[src/rtl/rv_fetch_ctrl.sv]
// rv_fetch_ctrl: instruction fetch/issue sequencer for the multi-cycle RV32I core.
// Owns the PC, issues one instruction-memory request per instruction, holds the
// returned word for decode/execute until completion, then advances or redirects.
// Traps and halts on an illegal instruction or a misaligned redirect target.
// Optional feature macro: RV_FETCH_TIMEOUT_EN adds a WAIT-state timeout trap.
//
// state | meaning
// ------+----------------------------------------------------------
// IDLE  | post-reset, nothing outstanding
// FETCH | request pulse for the word at pc
// WAIT  | waiting for the memory response
// ISSUE | instr_o valid, waiting for execute to finish
// HALT  | trapped; only reset leaves this state

module rv_fetch_ctrl #(
    parameter logic [31:0] RESET_PC       = 32'h0000_0000,
    parameter int          TIMEOUT_CYCLES = 16
) (
    input  logic        clk,
    input  logic        reset,
    output logic        imem_req_o,
    output logic [31:0] imem_addr_o,
    input  logic        imem_rvalid_i,
    input  logic [31:0] imem_rdata_i,
    output logic [31:0] instr_o,
    output logic [31:0] instr_pc_o,
    output logic        instr_valid_o,
    input  logic        illegal_instr_i,
    input  logic        exec_done_i,
    input  logic        redirect_i,
    input  logic [31:0] redirect_pc_i,
    output logic        trap_o,
    output logic [1:0]  trap_cause_o,
    output logic [31:0] trap_pc_o,
    output logic [31:0] retired_o
);

    localparam logic [2:0] S_IDLE  = 3'd0;
    localparam logic [2:0] S_FETCH = 3'd1;
    localparam logic [2:0] S_WAIT  = 3'd2;
    localparam logic [2:0] S_ISSUE = 3'd3;
    localparam logic [2:0] S_HALT  = 3'd4;

    localparam logic [1:0] CAUSE_ILLEGAL   = 2'd1;
    localparam logic [1:0] CAUSE_MISALIGN  = 2'd2;
    localparam logic [1:0] CAUSE_TIMEOUT   = 2'd3;

    // A zero limit would make the timeout fire before the first response could land.
    if (TIMEOUT_CYCLES < 1) begin : g_bad_timeout
        $error("rv_fetch_ctrl: TIMEOUT_CYCLES must be at least 1");
    end

    logic [2:0]  state;
    logic [2:0]  state_d;
    logic [31:0] pc;
    logic        trap_q;
    logic        in_wait;
    logic        in_issue;
    logic        take_illegal;
    logic        take_misalign;
    logic        take_retire;
    logic        wait_timeout;

    assign in_wait       = (state == S_WAIT);
    assign in_issue      = (state == S_ISSUE);
    assign take_illegal  = in_issue && illegal_instr_i;
    assign take_retire   = in_issue && !illegal_instr_i && exec_done_i;
    assign take_misalign = take_retire && redirect_i && (redirect_pc_i[1:0] != 2'b00);

`ifdef RV_FETCH_TIMEOUT_EN
    localparam int CNT_W = $clog2(TIMEOUT_CYCLES + 1);
    localparam logic [CNT_W-1:0] CNT_LAST = CNT_W'(TIMEOUT_CYCLES - 1);

    logic [CNT_W-1:0] wait_cnt;

    // The WAIT cycle that would bring the count to the limit without a response is the timeout.
    assign wait_timeout = in_wait && !imem_rvalid_i && (wait_cnt == CNT_LAST);

    // Count WAIT cycles without a response; cleared while the request goes out.
    always_ff @(posedge clk) begin
        if (reset) begin
            wait_cnt <= '0;
        end else if (state == S_FETCH) begin
            wait_cnt <= '0;
        end else if (in_wait && !imem_rvalid_i) begin
            wait_cnt <= wait_cnt + 1'b1;
        end
    end
`else
    assign wait_timeout = 1'b0;
`endif

    // Next-state selection; faults in ISSUE take priority over normal completion.
    always_comb begin
        state_d = state;
        case (state)
            S_IDLE:  state_d = S_FETCH;
            S_FETCH: state_d = S_WAIT;
            S_WAIT: begin
                if (imem_rvalid_i) begin
                    state_d = S_ISSUE;
                end else if (wait_timeout) begin
                    state_d = S_HALT;
                end
            end
            S_ISSUE: begin
                if (take_illegal || take_misalign) begin
                    state_d = S_HALT;
                end else if (take_retire) begin
                    state_d = S_FETCH;
                end
            end
            S_HALT:  state_d = S_HALT;
            default: state_d = S_IDLE;
        endcase
    end

    // State, PC, captured instruction, trap record and retire counter.
    always_ff @(posedge clk) begin
        if (reset) begin
            state        <= S_IDLE;
            pc           <= RESET_PC;
            instr_o      <= '0;
            instr_pc_o   <= '0;
            trap_q       <= 1'b0;
            trap_cause_o <= '0;
            trap_pc_o    <= '0;
            retired_o    <= '0;
        end else begin
            state <= state_d;
            if (in_wait && imem_rvalid_i) begin
                instr_o    <= imem_rdata_i;
                instr_pc_o <= pc;
            end
            if (wait_timeout) begin
                trap_q       <= 1'b1;
                trap_cause_o <= CAUSE_TIMEOUT;
                trap_pc_o    <= pc;
            end
            if (take_illegal) begin
                trap_q       <= 1'b1;
                trap_cause_o <= CAUSE_ILLEGAL;
                trap_pc_o    <= pc;
            end
            if (take_retire) begin
                retired_o <= retired_o + 32'd1;
                if (take_misalign) begin
                    trap_q       <= 1'b1;
                    trap_cause_o <= CAUSE_MISALIGN;
                    trap_pc_o    <= pc;
                end else begin
                    pc <= redirect_i ? redirect_pc_i : pc + 32'd4;
                end
            end
        end
    end

    assign imem_req_o    = (state == S_FETCH);
    assign imem_addr_o   = pc;
    assign instr_valid_o = in_issue;
    assign trap_o        = trap_q;

endmodule

[config.mk]
export PLATFORM = asap7
export DESIGN_NAME = rv_fetch_ctrl
export DESIGN_NICKNAME = d
export VERILOG_FILES = /design/src/rtl/rv_fetch_ctrl.sv
export SDC_FILE = /design/constraint.sdc
export NUM_CORES = 1
export LEC_CHECK = 0
export BUFFER_PORTS_ARGS = -buffer_cell BUFx4_ASAP7_75t_R
export CORE_ASPECT_RATIO = 1.4
export CORE_MARGIN = 1
export CORE_UTILIZATION = 55
export CORNER = BC
export CTS_BUF_LIST = BUFx8_ASAP7_75t_R BUFx16f_ASAP7_75t_R
export DETAILED_ROUTE_END_ITERATION = 16
export GPL_TIMING_DRIVEN = 0
export PLACE_DENSITY_LB_ADDON = 0.08
export SLEW_MARGIN = 25
export SYNTH_ARGS = -nofsm -noshare
export SYNTH_HDL_FRONTEND = slang
export SYNTH_SLANG_ARGS = --single-unit
export TNS_END_PERCENT = 1
[constraint.sdc]
# times in ps, capacitances in fF
create_clock -name clk -period 430 [get_ports clk]
set_input_delay 21.5 -clock clk [delete_from_list [all_inputs] [get_ports clk]]
set_output_delay 21.5 -clock clk [all_outputs]
set_load 2 [all_outputs]
==> reports/results.ini, run 1 <==
[outcome]
status = finished, final reports clean

[sta]
tightest_slew_ps = 60.0
max_freq_mhz = 4000
clock-skew-final_ps = 7.98
finalSetupViolCount = 0
hold_viol_final = 0
setup_ws_ps = 180
slew_headroom_pct = 81.3
drv_slew = 0
rsz0062_at_grt = no
min_period_ps = 250
whs_ps = 0.423
setup_tns_ps = 0
finalCritPeriodShare_pct = 58.2

[pwr]
clockPowerShare_pct = 44.8
power.density_nw_per_um2 = 10300
comb_power_share_pct = 14.4
p_leak_nw = 111
pwr-share-seq_pct = 40.8
p_switching_w = 0.000396
peakVddDrop_mv = 5.14
internal-power_w = 0.00120
switching_share_pct = 24.8

[critical_path]
end_kind = flip-flop
worstSetupPathType = reg2reg
required_ps = 479
crit_start = imem_addr_o[4]$_SDFFE_PP0P_
worstPathArrival_ps = 299
startpoint_type = flip-flop
path_max_fanout = 10
rr_startpoint = imem_addr_o[4]$_SDFFE_PP0P_
ff2ff_setup_slack_ps = 180
reg2reg_depth = 7
r2r-end = imem_addr_o[31]$_SDFFE_PP0P_

[yosys]
synthDistinctLibCells = 35
synth_seq_cells = 166
yosysWarnings = 1
ys_async_sr_fraction_pct = 0
syn_inst = 953
syn_nets = 1023
netlist_area_um2 = 118
synth_ff_type = DFFHQNx1
postSynthAreaPerCell_um2 = 0.124
ys_seq_area_share_pct = 41.0

[clock_tree]
clock-root-buffer = BUFx8
clk_path_buf_depth = 2
clk_latency_ps = 63
clk_pin_slew_ps = 12
clock-sinks = 166
htree_num_levels = 4
cts_tree = built
cts-resized-gates = 0
cts-buffers-inserted = 17

[floorplan]
dieHeight_um = 19.3
pin_count = 235
core_um2 = 209
die_area_um2 = 278
row_count = 63
start_util_pct = 56.3
dieWidth_um = 14.4

[detailed_routing]
wl_per_cell_um = 2.23
drtIter0Drc = 252
vias_per_cell = 7.15
vias = 9807
drtPass1Iterations = 4
drt-total-wl_um = 3060
antenna_left = 0
drc = 0

[placed_design]
gp_routability_congestion = 0.576
port_buffers = 232
place_ws_ps = 183
hpwl_um = 2310

[global_routing]
grt_max_degree = 17
gr-total-overflow = 0
grtUsageTotal_pct = 13.1
first_global_vias = 9127
grt_pass1_wl_um = 4610

[layout]
insertedDiodeCount = 0
nets = 1304
synthToLayoutAreaGrowth_pct = 31.6
drive_gt1_share_pct = 47.3

[worst_hold_path]
min_from = imem_rdata_i[13]
whs_endpoint = instr_o[13]$_SDFFE_PP0P_
hold_depth = 3
min_path_type = in2reg

[flow_run]
maxCapViolCount = 0

==> area by class of cell <==
class	count	area [um2]
multi-input combinational	539	56.3
fill	1119	54.2
clock buffer	21	6.30
inverter	180	7.87
buffer	68	5.38
tap	126	3.67
sequential	166	48.4
timing repair buffer	262	25.9
clock inverter	10	1.41
==> cells in the final DEF (no fill, tap or decap), drive strengths merged, types with 6 or more instances in the layout <==
cell | Yosys | final
OR4 | 35 | 35
AND3 | 19 | 19
NOR2 | 19 | 19
OA21 | 20 | 20
BUF | 68 | 351
OA211 | 106 | 106
AND4 | 7 | 7
AO32 | 6 | 6
NAND2 | 84 | 84
OR2 | 48 | 48
OR5 | 18 | 18
AND5 | 8 | 8
XNOR2 | 16 | 16
AO21 | 34 | 34
AO22 | 8 | 8
OAI21 | 20 | 20
AOI21 | 15 | 15
OR3 | 38 | 38
INV | 180 | 188
DFFHQN | 166 | 166
AND2 | 22 | 22
==> power groups by stage <==
| stage | sequential, W | clock (W) | combinational, W |
|---|---|---|---|
| after global placement | 0.000668 | 0 | 0.000223 |
| final | 0.000650 | 0.000714 | 0.000230 |
| after global routing | 0.000651 | 0.000730 | 0.000240 |
| after floorplan | 0.000667 | 0 | 0.000132 |
| after detailed placement | 0.000668 | 0 | 0.000224 |
| after CTS | 0.000651 | 0.000713 | 0.000230 |
==> timing repair <==
| item | in CTS | in global routing |
|---|---|---|
| endpoints found under the setup margin | 0 | 0 |
| endpoints found under the hold margin | 26 | 4 |
| hold buffers | 26 | 4 |
| setup buffers | 0 | 0 |
==> flip-flops by register name, indices dropped and copies added, names as in the netlist <==
register      cells
imem_addr_o      32
instr_o          32
instr_pc_o       32
retired_o        32
trap_pc_o        32
state             3
trap_cause_o      2
trap_o            1
==> how the worst max path moves through the flow <==
stage / end / slack (ps)
floorplan: imem_addr_o[27]$_SDFFE_PP0P_ / 196
global placement: retired_o[27]$_SDFFE_PP0P_ / 184
detailed placement: retired_o[25]$_SDFFE_PP0P_ / 183
CTS: trap_pc_o[7]$_SDFF_PP0_ / 184
global route: retired_o[25]$_SDFFE_PP0P_ / 176
finish: imem_addr_o[31]$_SDFFE_PP0P_ / 180
==> per-stage QoR <==
stage                     power, W  cells  cell area [um2]  utilization, %
after floorplan           0.000798    953              118               -
after global placement    0.000890   1311              145            69.4
after detailed placement  0.000892   1311              145            69.4
after CTS                  0.00159   1368              155            74.0
after global routing       0.00162   1372              155            74.1
final                      0.00159   1372              155            74.1
==> cell usage after synthesis (5+ instances only) <==
master / instances / area share, %
BUFx2: 55 / 3.4
OR2x2: 48 / 3.6
OAI21x1: 20 / 2.0
INVx1: 180 / 6.7
AND5x1: 8 / 0.79
AND2x2: 22 / 1.6
NAND2x1: 84 / 6.2
AND3x1: 19 / 1.4
AO21x1: 34 / 2.5
AOI21x1: 15 / 1.5
OA211x2: 106 / 10
AND4x1: 5 / 0.43
AO32x1: 6 / 0.59
NOR2x1: 19 / 1.4
BUFx3: 8 / 0.59
XNOR2x2: 16 / 2.2
DFFHQNx1: 166 / 41
OR5x1: 18 / 1.8
OA21x2: 20 / 1.7
AO22x1: 8 / 0.89
OR4x1: 32 / 2.8
OR3x4: 5 / 0.56
OR3x1: 33 / 2.4
==> kinds of logic (layout without fill, tap and decap cells) <==
logic type | Yosys count | in the layout | synth area share (%)
flip-flops | 166 | 166 | 41.0
XOR/XNOR | 16 | 16 | 2.17
buffers and inverters | 248 | 541 | 11.2
AO/OA/AOI/OAI | 219 | 219 | 21.3
AND/OR/NAND/NOR | 304 | 304 | 24.3
==> critical path: stages, from the launching register on <==
cell and delay, ps:
DFFHQNx1 50, OR4x1 33, BUFx6f 18, OR4x2 38, BUFx6f 21, NOR3x1 22
AND5x1 33, AO221x2 17
==> metal layers <==
metal	vias to the layer above	wire [um]	global-route usage [%]
M1	3769	-	-
M2	5118	1020	26.5
M3	740	1540	28.6
M4	176	328	4.06
M5	2	169	4.29
M6	2	0	0
M7	-	10	0.391
(Power assumes the default switching activity.)
==> run 2, diff against run 1 <==
--- a/config.mk
+++ b/config.mk
@@ -5,6 +5,7 @@
 export SDC_FILE = /design/constraint.sdc
 export NUM_CORES = 1
 export LEC_CHECK = 0
+export ABC_AREA = 1
 export BUFFER_PORTS_ARGS = -buffer_cell BUFx4_ASAP7_75t_R
 export CORE_ASPECT_RATIO = 1.4
 export CORE_MARGIN = 1
==> constraint.sdc (replaced) <==
# times in ps, capacitances in fF
create_clock -name clk -period 262 [get_ports clk]
set_input_delay 13.1 -clock clk [delete_from_list [all_inputs] [get_ports clk]]
set_output_delay 13.1 -clock clk [all_outputs]
set_load 2 [all_outputs]
==> run 2 against run 1 <==
  * Non-clock buffer count is 109 higher
  * Highest routed layer is now M5
  * Clock power increased by 50%
  * Largest power group is now sequential cells
  * Sequential share of layout area down 4.2 points
  * Routed wire length up 9.5%
  * Critical path depth up 1
  * First-iteration DRC count decreased by 29%
  * Sequential power increased by 68%
  * Fmax fell by 2.4%
  * Clock skew shrank 1.4 ps
==> reports/results.ini, run 2 <==
[clock_tree]
htree_num_levels = 4  ; unchanged
clock-root-buffer = BUFx8  ; unchanged
clk_pin_slew_ps = 10  ; was 12 ps
cts_tree = built  ; unchanged
cts-buffers-inserted = 17  ; unchanged
clk_latency_ps = 61  ; was 63 ps
clock-sinks = 166  ; unchanged
clk_path_buf_depth = 2  ; unchanged
cts_setup_buffers = 0  ; unchanged

[sta]
setup_tns_ps = 0  ; unchanged
finalCritPeriodShare_pct = 97.8  ; was 58.2%
finalSetupViolCount = 0  ; unchanged
rsz0062_at_grt = no  ; unchanged
drv_slew = 0  ; unchanged
tightest_slew_ps = 65.5  ; was 60.0 ps
slew_headroom_pct = 79.5  ; was 81.3%
clock-skew-final_ps = 6.53  ; was 7.98 ps
whs_ps = 4.03  ; was 0.423 ps
hold_viol_final = 0  ; unchanged
setup_ws_ps = 5.77  ; was 180 ps
min_period_ps = 256  ; was 250 ps
max_freq_mhz = 3900  ; was 4000 MHz

[detailed_routing]
antenna_left = 0  ; unchanged
drc = 0  ; unchanged
drt-total-wl_um = 3350  ; was 3060 um
wl_per_cell_um = 2.02  ; was 2.23 um
vias_per_cell = 6.48  ; was 7.15
drtPass1Iterations = 4  ; unchanged
drtIter0Drc = 178  ; was 252
vias = 10800  ; was 9807

[layout]
final_common_cell = BUFx4  ; unchanged
insertedDiodeCount = 0  ; unchanged
drive_gt1_share_pct = 39.9  ; was 47.3%
nets = 1585  ; was 1304
synthToLayoutAreaGrowth_pct = 33.6  ; was 31.6%
most-common-layout-cells = BUFx4 (233), NAND2x1 (199), INVx1 (197)  ; was BUFx4 (232), INVx1 (180), DFFHQNx1 (166)

[worst_hold_path]
min_from = imem_rdata_i[1]  ; was imem_rdata_i[13]
hold_depth = 4  ; was 3
min_path_type = in2reg  ; unchanged
whs_endpoint = instr_o[1]$_SDFFE_PP0P_  ; was instr_o[13]$_SDFFE_PP0P_

[pwr]
comb_power_share_pct = 17.5  ; was 14.4%
peakVddDrop_mv = 6.40  ; was 5.14 mV
switching_share_pct = 24.6  ; was 24.8%
pwr-share-seq_pct = 41.5  ; was 40.8%
power.density_nw_per_um2 = 14600  ; was 10300 nW/um2
p_switching_w = 0.000642  ; was 0.000396 W
clockPowerShare_pct = 41.0  ; was 44.8%
internal-power_w = 0.00197  ; was 0.00120 W
p_leak_nw = 116  ; was 111 nW

[yosys]
synthDistinctLibCells = 27  ; was 35
ys_seq_area_share_pct = 36.1  ; was 41.0%
synthTopCellsByCount = NAND2x1 (199), INVx1 (194), DFFHQNx1 (166), NOR2x1 (146), OA211x2 (66)  ; was INVx1 (180), DFFHQNx1 (166), OA211x2 (106), NAND2x1 (84), BUFx2 (55)
postSynthAreaPerCell_um2 = 0.120  ; was 0.124 um2
synth.most_common_cell = NAND2x1  ; was INVx1
synth.area.top_cells = DFFHQNx1 (36%), NAND2x1 (13%), NOR2x1 (9.5%), INVx1 (6.3%), OA211x2 (5.7%)  ; was DFFHQNx1 (41%), OA211x2 (10%), INVx1 (6.7%), NAND2x1 (6.2%), OR2x2 (3.6%)
netlist_area_um2 = 134  ; was 118 um2
syn_inst = 1115  ; was 953
ys_async_sr_fraction_pct = 0  ; unchanged
synth_ff_type = DFFHQNx1  ; unchanged
yosysWarnings = 1  ; unchanged
synth_seq_cells = 166  ; unchanged
synthDominantAreaCellType = DFFHQNx1  ; unchanged
syn_nets = 1185  ; was 1023
yosysTopAreaCellShare_pct = 36.1  ; was 41.0%

[critical_path]
end_kind = flip-flop  ; unchanged
path_buf_inv = 0  ; was 2
required_ps = 307  ; was 479 ps
cp_cell_sequence = NOR2x1 -> NAND2x2 -> NOR2x1 -> NAND2x1 -> NOR2x1 -> NAND2x1 -> NAND3x1 -> AOI21x1  ; was OR4x1 -> BUFx6f -> OR4x2 -> BUFx6f -> NOR3x1 -> AND5x1 -> AO221x2
cp_slowest_cell = DFFHQNx1  ; unchanged
path_max_fanout = 9  ; was 10
crit_family = simple AND/OR/NAND/NOR gates  ; unchanged
reg2reg_depth = 8  ; was 7
cpPeakStageDelay_ps = 50  ; about the same
worstSetupPathType = reg2reg  ; unchanged
startpoint_type = flip-flop  ; unchanged
worstPathArrival_ps = 301  ; was 299 ps
ff2ff_setup_slack_ps = 6  ; was 180 ps
r2r-end = imem_addr_o[28]$_SDFFE_PP0P_  ; was imem_addr_o[31]$_SDFFE_PP0P_
rr_startpoint = imem_addr_o[3]$_SDFFE_PP0P_  ; was imem_addr_o[4]$_SDFFE_PP0P_
cp_common_cell = NOR2x1  ; was BUFx6f

[floorplan]
dieWidth_um = 15.2  ; was 14.4 um
row_count = 68  ; was 63
die_area_um2 = 311  ; was 278 um2
core_um2 = 241  ; was 209 um2
dieHeight_um = 20.5  ; was 19.3 um
start_util_pct = 55.6  ; was 56.3%
pin_count = 235  ; unchanged

[outcome]
status = finished, final reports clean  ; unchanged

[placed_design]
hpwl_um = 2590  ; was 2310 um
gp_routability_congestion = 0.604  ; was 0.576
place_ws_ps = 16.6  ; was 183 ps
port_buffers = 233  ; was 232

[global_routing]
grt_pass1_wl_um = 5160  ; was 4610 um
gr-total-overflow = 0  ; unchanged
first_global_vias = 10800  ; was 9127
grt_max_degree = 17  ; unchanged
grtUsageTotal_pct = 13.2  ; was 13.1%

[flow_run]
maxCapViolCount = 0  ; unchanged

==> run 2: changes by cell type after synthesis, moves of 15 or more <==
cell      change
NOR2x1      +127
AO21x1       -16
OR2x2        -44
XNOR2x2      -16
OR5x1        -18
AOI211x1     +36
NAND3x1      +15
OR4x1        -30
AOI21x1      +42
OA21x2       +15
OAI21x1      +19
OR3x1        -31
NAND2x1     +115
OA211x2      -40
==> run 2: layout make-up <==
type	instances	area (um2)
fill	1278	61.8
tap	136	3.97
clock buffer	22	6.18
sequential	166	48.4
buffer	58	4.67
clock inverter	7	0.379
inverter	197	8.66
multi-input combinational	694	72.3
timing repair buffer	381	34.6
==> run 2: logic make-up (layout without fill, tap and decap cells) <==
logic type	after synthesis	count (layout)	share of synthesized area, %
AO/OA/AOI/OAI	251	251	22.6
XOR/XNOR	11	11	1.32
buffers and inverters	255	665	9.94
flip-flops	166	166	36.1
AND/OR/NAND/NOR	432	432	30.0
==> run 2: layer usage <==
metal	wire length, um	vias to the layer above	track usage, %
M7	0	-	0
M6	0	0	0
M5	179	0	4.53
M4	243	185	3.37
M3	1900	558	32.0
M2	1030	5696	23.2
M1	-	4320	-
==> run 2: per-stage QoR <==
stage	cell area [um2]	utilization [%]	std cells	total power (W)
4_1_cts	179	74.3	1660	0.00262
6_report	179	74.4	1661	0.00262
3_3_place_gp	162	67.2	1484	0.00152
5_1_grt	179	74.4	1661	0.00267
3_5_place_dp	162	67.2	1484	0.00153
2_1_floorplan	134	-	1115	0.00137
==> run 2: what timing repair did <==
| action | in CTS | in global routing |
|---|---|---|
| hold buffers | 147 | 1 |
| gates resized for setup | 0 | 0 |
| endpoints found under the hold margin | 74 | 1 |
==> run 2: power groups by stage <==
stage	sequential, W	clock (W)	combinational, W
detailed placement	0.00111	0	0.000412
global route	0.00109	0.00111	0.000477
floorplan	0.00111	0	0.000257
finish	0.00109	0.00107	0.000459
CTS	0.00109	0.00108	0.000459
global placement	0.00111	0	0.000410
==> run 2: worst register-to-register path, stage by stage, from the launching register on <==
cell and delay, ps:
DFFHQNx1 50, NOR2x1 29, NAND2x2 31, NOR2x1 37, NAND2x1 38, NOR2x1 23, NAND2x1 14, NAND3x1 9
AOI21x1 9
==> run 2: worst max path at each step <==
stage | from | endpoint | slack, ps | cells after the start
2_1_floorplan | imem_addr_o[2]$_SDFFE_PP0P_ | imem_addr_o[28]$_SDFFE_PP0P_ | 48 | 8
3_3_place_gp | imem_addr_o[3]$_SDFFE_PP0P_ | imem_addr_o[28]$_SDFFE_PP0P_ | 18 | 8
3_5_place_dp | imem_addr_o[3]$_SDFFE_PP0P_ | imem_addr_o[28]$_SDFFE_PP0P_ | 17 | 8
4_1_cts | imem_addr_o[3]$_SDFFE_PP0P_ | imem_addr_o[28]$_SDFFE_PP0P_ | 12 | 8
5_1_grt | imem_addr_o[3]$_SDFFE_PP0P_ | imem_addr_o[28]$_SDFFE_PP0P_ | 2 | 8
6_report | imem_addr_o[3]$_SDFFE_PP0P_ | imem_addr_o[28]$_SDFFE_PP0P_ | 6 | 8
==> run 3, diff against run 2 <==
--- a/config.mk
+++ b/config.mk
@@ -7,13 +7,13 @@
 export LEC_CHECK = 0
 export ABC_AREA = 1
 export BUFFER_PORTS_ARGS = -buffer_cell BUFx4_ASAP7_75t_R
-export CORE_ASPECT_RATIO = 1.4
 export CORE_MARGIN = 1
 export CORE_UTILIZATION = 55
 export CORNER = BC
 export CTS_BUF_LIST = BUFx8_ASAP7_75t_R BUFx16f_ASAP7_75t_R
 export DETAILED_ROUTE_END_ITERATION = 16
 export GPL_TIMING_DRIVEN = 0
+export MAX_ROUTING_LAYER = M5
 export PLACE_DENSITY_LB_ADDON = 0.08
 export SLEW_MARGIN = 25
 export SYNTH_ARGS = -nofsm -noshare
==> run 3 against run 2 <==
  * Die area fell by 0.29%
  * Final cell count fell by 1.7%
  * Flip-flop and latch count unchanged
  * Via count is 1.0% lower
  * Critical endpoint unchanged
  * Critical path type unchanged
  * Largest cell class unchanged
==> reports/results.ini, run 3 (synthesis gave the netlist of run 2 again) <==
[detailed_routing]
vias_per_cell = 6.52  ; was 6.48
drc = 0  ; unchanged
drtIter0Drc = 141  ; was 178
wl_m2_um = 1180  ; was 1030 um
wl_per_cell_um = 1.99  ; was 2.02 um
drtPass1Iterations = 4  ; unchanged
drt-total-wl_um = 3250  ; was 3350 um
routed.top_layer = M5  ; unchanged
wl_m4_um = 264  ; was 243 um
wl_m3_um = 1660  ; was 1900 um
antenna_left = 0  ; unchanged
vias = 10600  ; was 10800

[pwr]
clockPowerShare_pct = 43.2  ; was 41.0%
internal-power_w = 0.00201  ; was 0.00197 W
peakVddDrop_mv = 8.13  ; was 6.40 mV
p_switching_w = 0.000702  ; was 0.000642 W
comb_power_share_pct = 16.9  ; was 17.5%
pwr-share-seq_pct = 40.0  ; was 41.5%
finalPower_w = 0.00271  ; was 0.00262 W
switching_share_pct = 25.9  ; was 24.6%
p_leak_nw = 116  ; about the same
power.density_nw_per_um2 = 15100  ; was 14600 nW/um2

[worst_hold_path]
min_path_type = in2reg  ; unchanged

[clock_tree]
cts-resized-gates = 0  ; unchanged
clock-sinks = 166  ; unchanged
clk_latency_ps = 61  ; about the same
clock-root-buffer = BUFx8  ; unchanged
cts_tree = built  ; unchanged
cts-buffers-inserted = 17  ; unchanged
clk_path_buf_depth = 2  ; unchanged
htree_num_levels = 4  ; unchanged
cts_setup_buffers = 0  ; unchanged
clk_pin_slew_ps = 13  ; was 10 ps
cts_hold_buf = 140  ; was 147

[critical_path]
end_kind = flip-flop  ; unchanged
crit_family = simple AND/OR/NAND/NOR gates  ; unchanged
cpPeakStageDelay_ps = 48  ; was 50 ps
startpoint_type = flip-flop  ; unchanged
cp_cell_sequence = NOR2x1 -> NAND2x2 -> NOR2x1 -> NAND2x1 -> NOR2x1 -> NAND2x1 -> NAND3x1 -> AOI21x1  ; unchanged
worstSetupPathType = reg2reg  ; unchanged
ff2ff_setup_slack_ps = 15  ; was 6 ps
cp_common_cell = NOR2x1  ; unchanged
worstPathArrival_ps = 293  ; was 301 ps
required_ps = 307  ; about the same
path_buf_inv = 0  ; unchanged
path_max_fanout = 9  ; unchanged
cp_slowest_cell = DFFHQNx1  ; unchanged

[sta]
max_freq_mhz = 4040  ; was 3900 MHz
drv_slew = 0  ; unchanged
slew_headroom_pct = 79.3  ; was 79.5%
min_period_ps = 247  ; was 256 ps
hold_viol_final = 0  ; unchanged
whs_ps = 2.04  ; was 4.03 ps
clock-skew-final_ps = 5.99  ; was 6.53 ps
finalSetupViolCount = 0  ; unchanged
setup_tns_ps = 0  ; unchanged
tightest_slew_ps = 66.1  ; was 65.5 ps
rsz0062_at_grt = no  ; unchanged
finalCritPeriodShare_pct = 94.5  ; was 97.8%

[floorplan]
start_util_pct = 56.0  ; was 55.6%
dieWidth_um = 17.6  ; was 15.2 um
row_count = 57  ; was 68
dieHeight_um = 17.6  ; was 20.5 um
core_um2 = 239  ; was 241 um2
die_area_um2 = 310  ; was 311 um2
pin_count = 235  ; unchanged

[placed_design]
port_buffers = 233  ; unchanged
gp_routability_congestion = 0.612  ; was 0.604
hpwl_um = 2480  ; was 2590 um
placed_cells = 1462  ; was 1484

[global_routing]
grtUsageTotal_pct = 16.8  ; was 13.2%
grt_pass1_wl_um = 5080  ; was 5160 um
gr-total-overflow = 0  ; unchanged
grt_max_degree = 17  ; unchanged
first_global_vias = 10300  ; was 10800

[layout]
most-common-layout-cells = BUFx4 (233), NAND2x1 (199), INVx1 (195)  ; was BUFx4 (233), NAND2x1 (199), INVx1 (197)
insertedDiodeCount = 0  ; unchanged
regArea_um2 = 48.4  ; unchanged
final_util_pct = 75.0  ; was 74.4%
fill_cells = 1235  ; was 1278
final_common_cell = BUFx4  ; unchanged
synthToLayoutAreaGrowth_pct = 33.9  ; was 33.6%
multi_input_area_um2 = 72.3  ; unchanged
final_cells = 1633  ; was 1661
nets = 1578  ; was 1585
drive_gt1_share_pct = 39.8  ; was 39.9%

[flow_run]
maxCapViolCount = 0  ; unchanged

[outcome]
status = finished, final reports clean  ; unchanged

[run 3: final timing paths]
check | start | endpoint | cells past startpoint
max | imem_addr_o[2]$_SDFFE_PP0P_ | imem_addr_o[28]$_SDFFE_PP0P_ | 8
min | imem_rdata_i[0] | instr_o[0]$_SDFFE_PP0P_ | 4
max reg2reg | imem_addr_o[2]$_SDFFE_PP0P_ | imem_addr_o[28]$_SDFFE_PP0P_ | 8
min reg2reg | imem_addr_o[1]$_SDFFE_PP0P_ | trap_pc_o[1]$_SDFF_PP0_ | 1
[run 3: power groups by stage]
stage | clock [W] | sequential (W) | combinational [W]
after CTS | 0.00117 | 0.00108 | 0.000456
after detailed placement | 0 | 0.00111 | 0.000412
after global routing | 0.00120 | 0.00108 | 0.000475
after floorplan | 0 | 0.00111 | 0.000257
final | 0.00117 | 0.00108 | 0.000456
after global placement | 0 | 0.00111 | 0.000410
[run 3: layout make-up]
class | instances | area share [%]
multi-input cells | 694 | 40.3
flip-flops and latches | 166 | 27.0
repair buffers | 374 | 19.0
inverters | 197 | 4.83
clock buffers | 20 | 3.49
plain buffers | 58 | 2.60
well taps | 114 | 1.85
clock inverters | 10 | 0.999
[run 3: layer usage]
layer  vias up  GRT usage (%)
M1        4307              -
M2        5544           27.7
M3         636           28.0
M4         160           3.14
M5           0           3.68
M6           0              -
M7           -              -
[run 3: through the flow]
step	instance area (um2)	setup WS, ps
after floorplan	134	47.8
after global placement	161	20.0
after detailed placement	161	19.0
after CTS	179	16.4
after global routing	179	6.88
final	179	14.5
[run 3: tightest hold or removal path: cells and delay by family]
family / cells / cell delay [ps]
compound gates: 1 / 21
buf+inv: 3 / 40
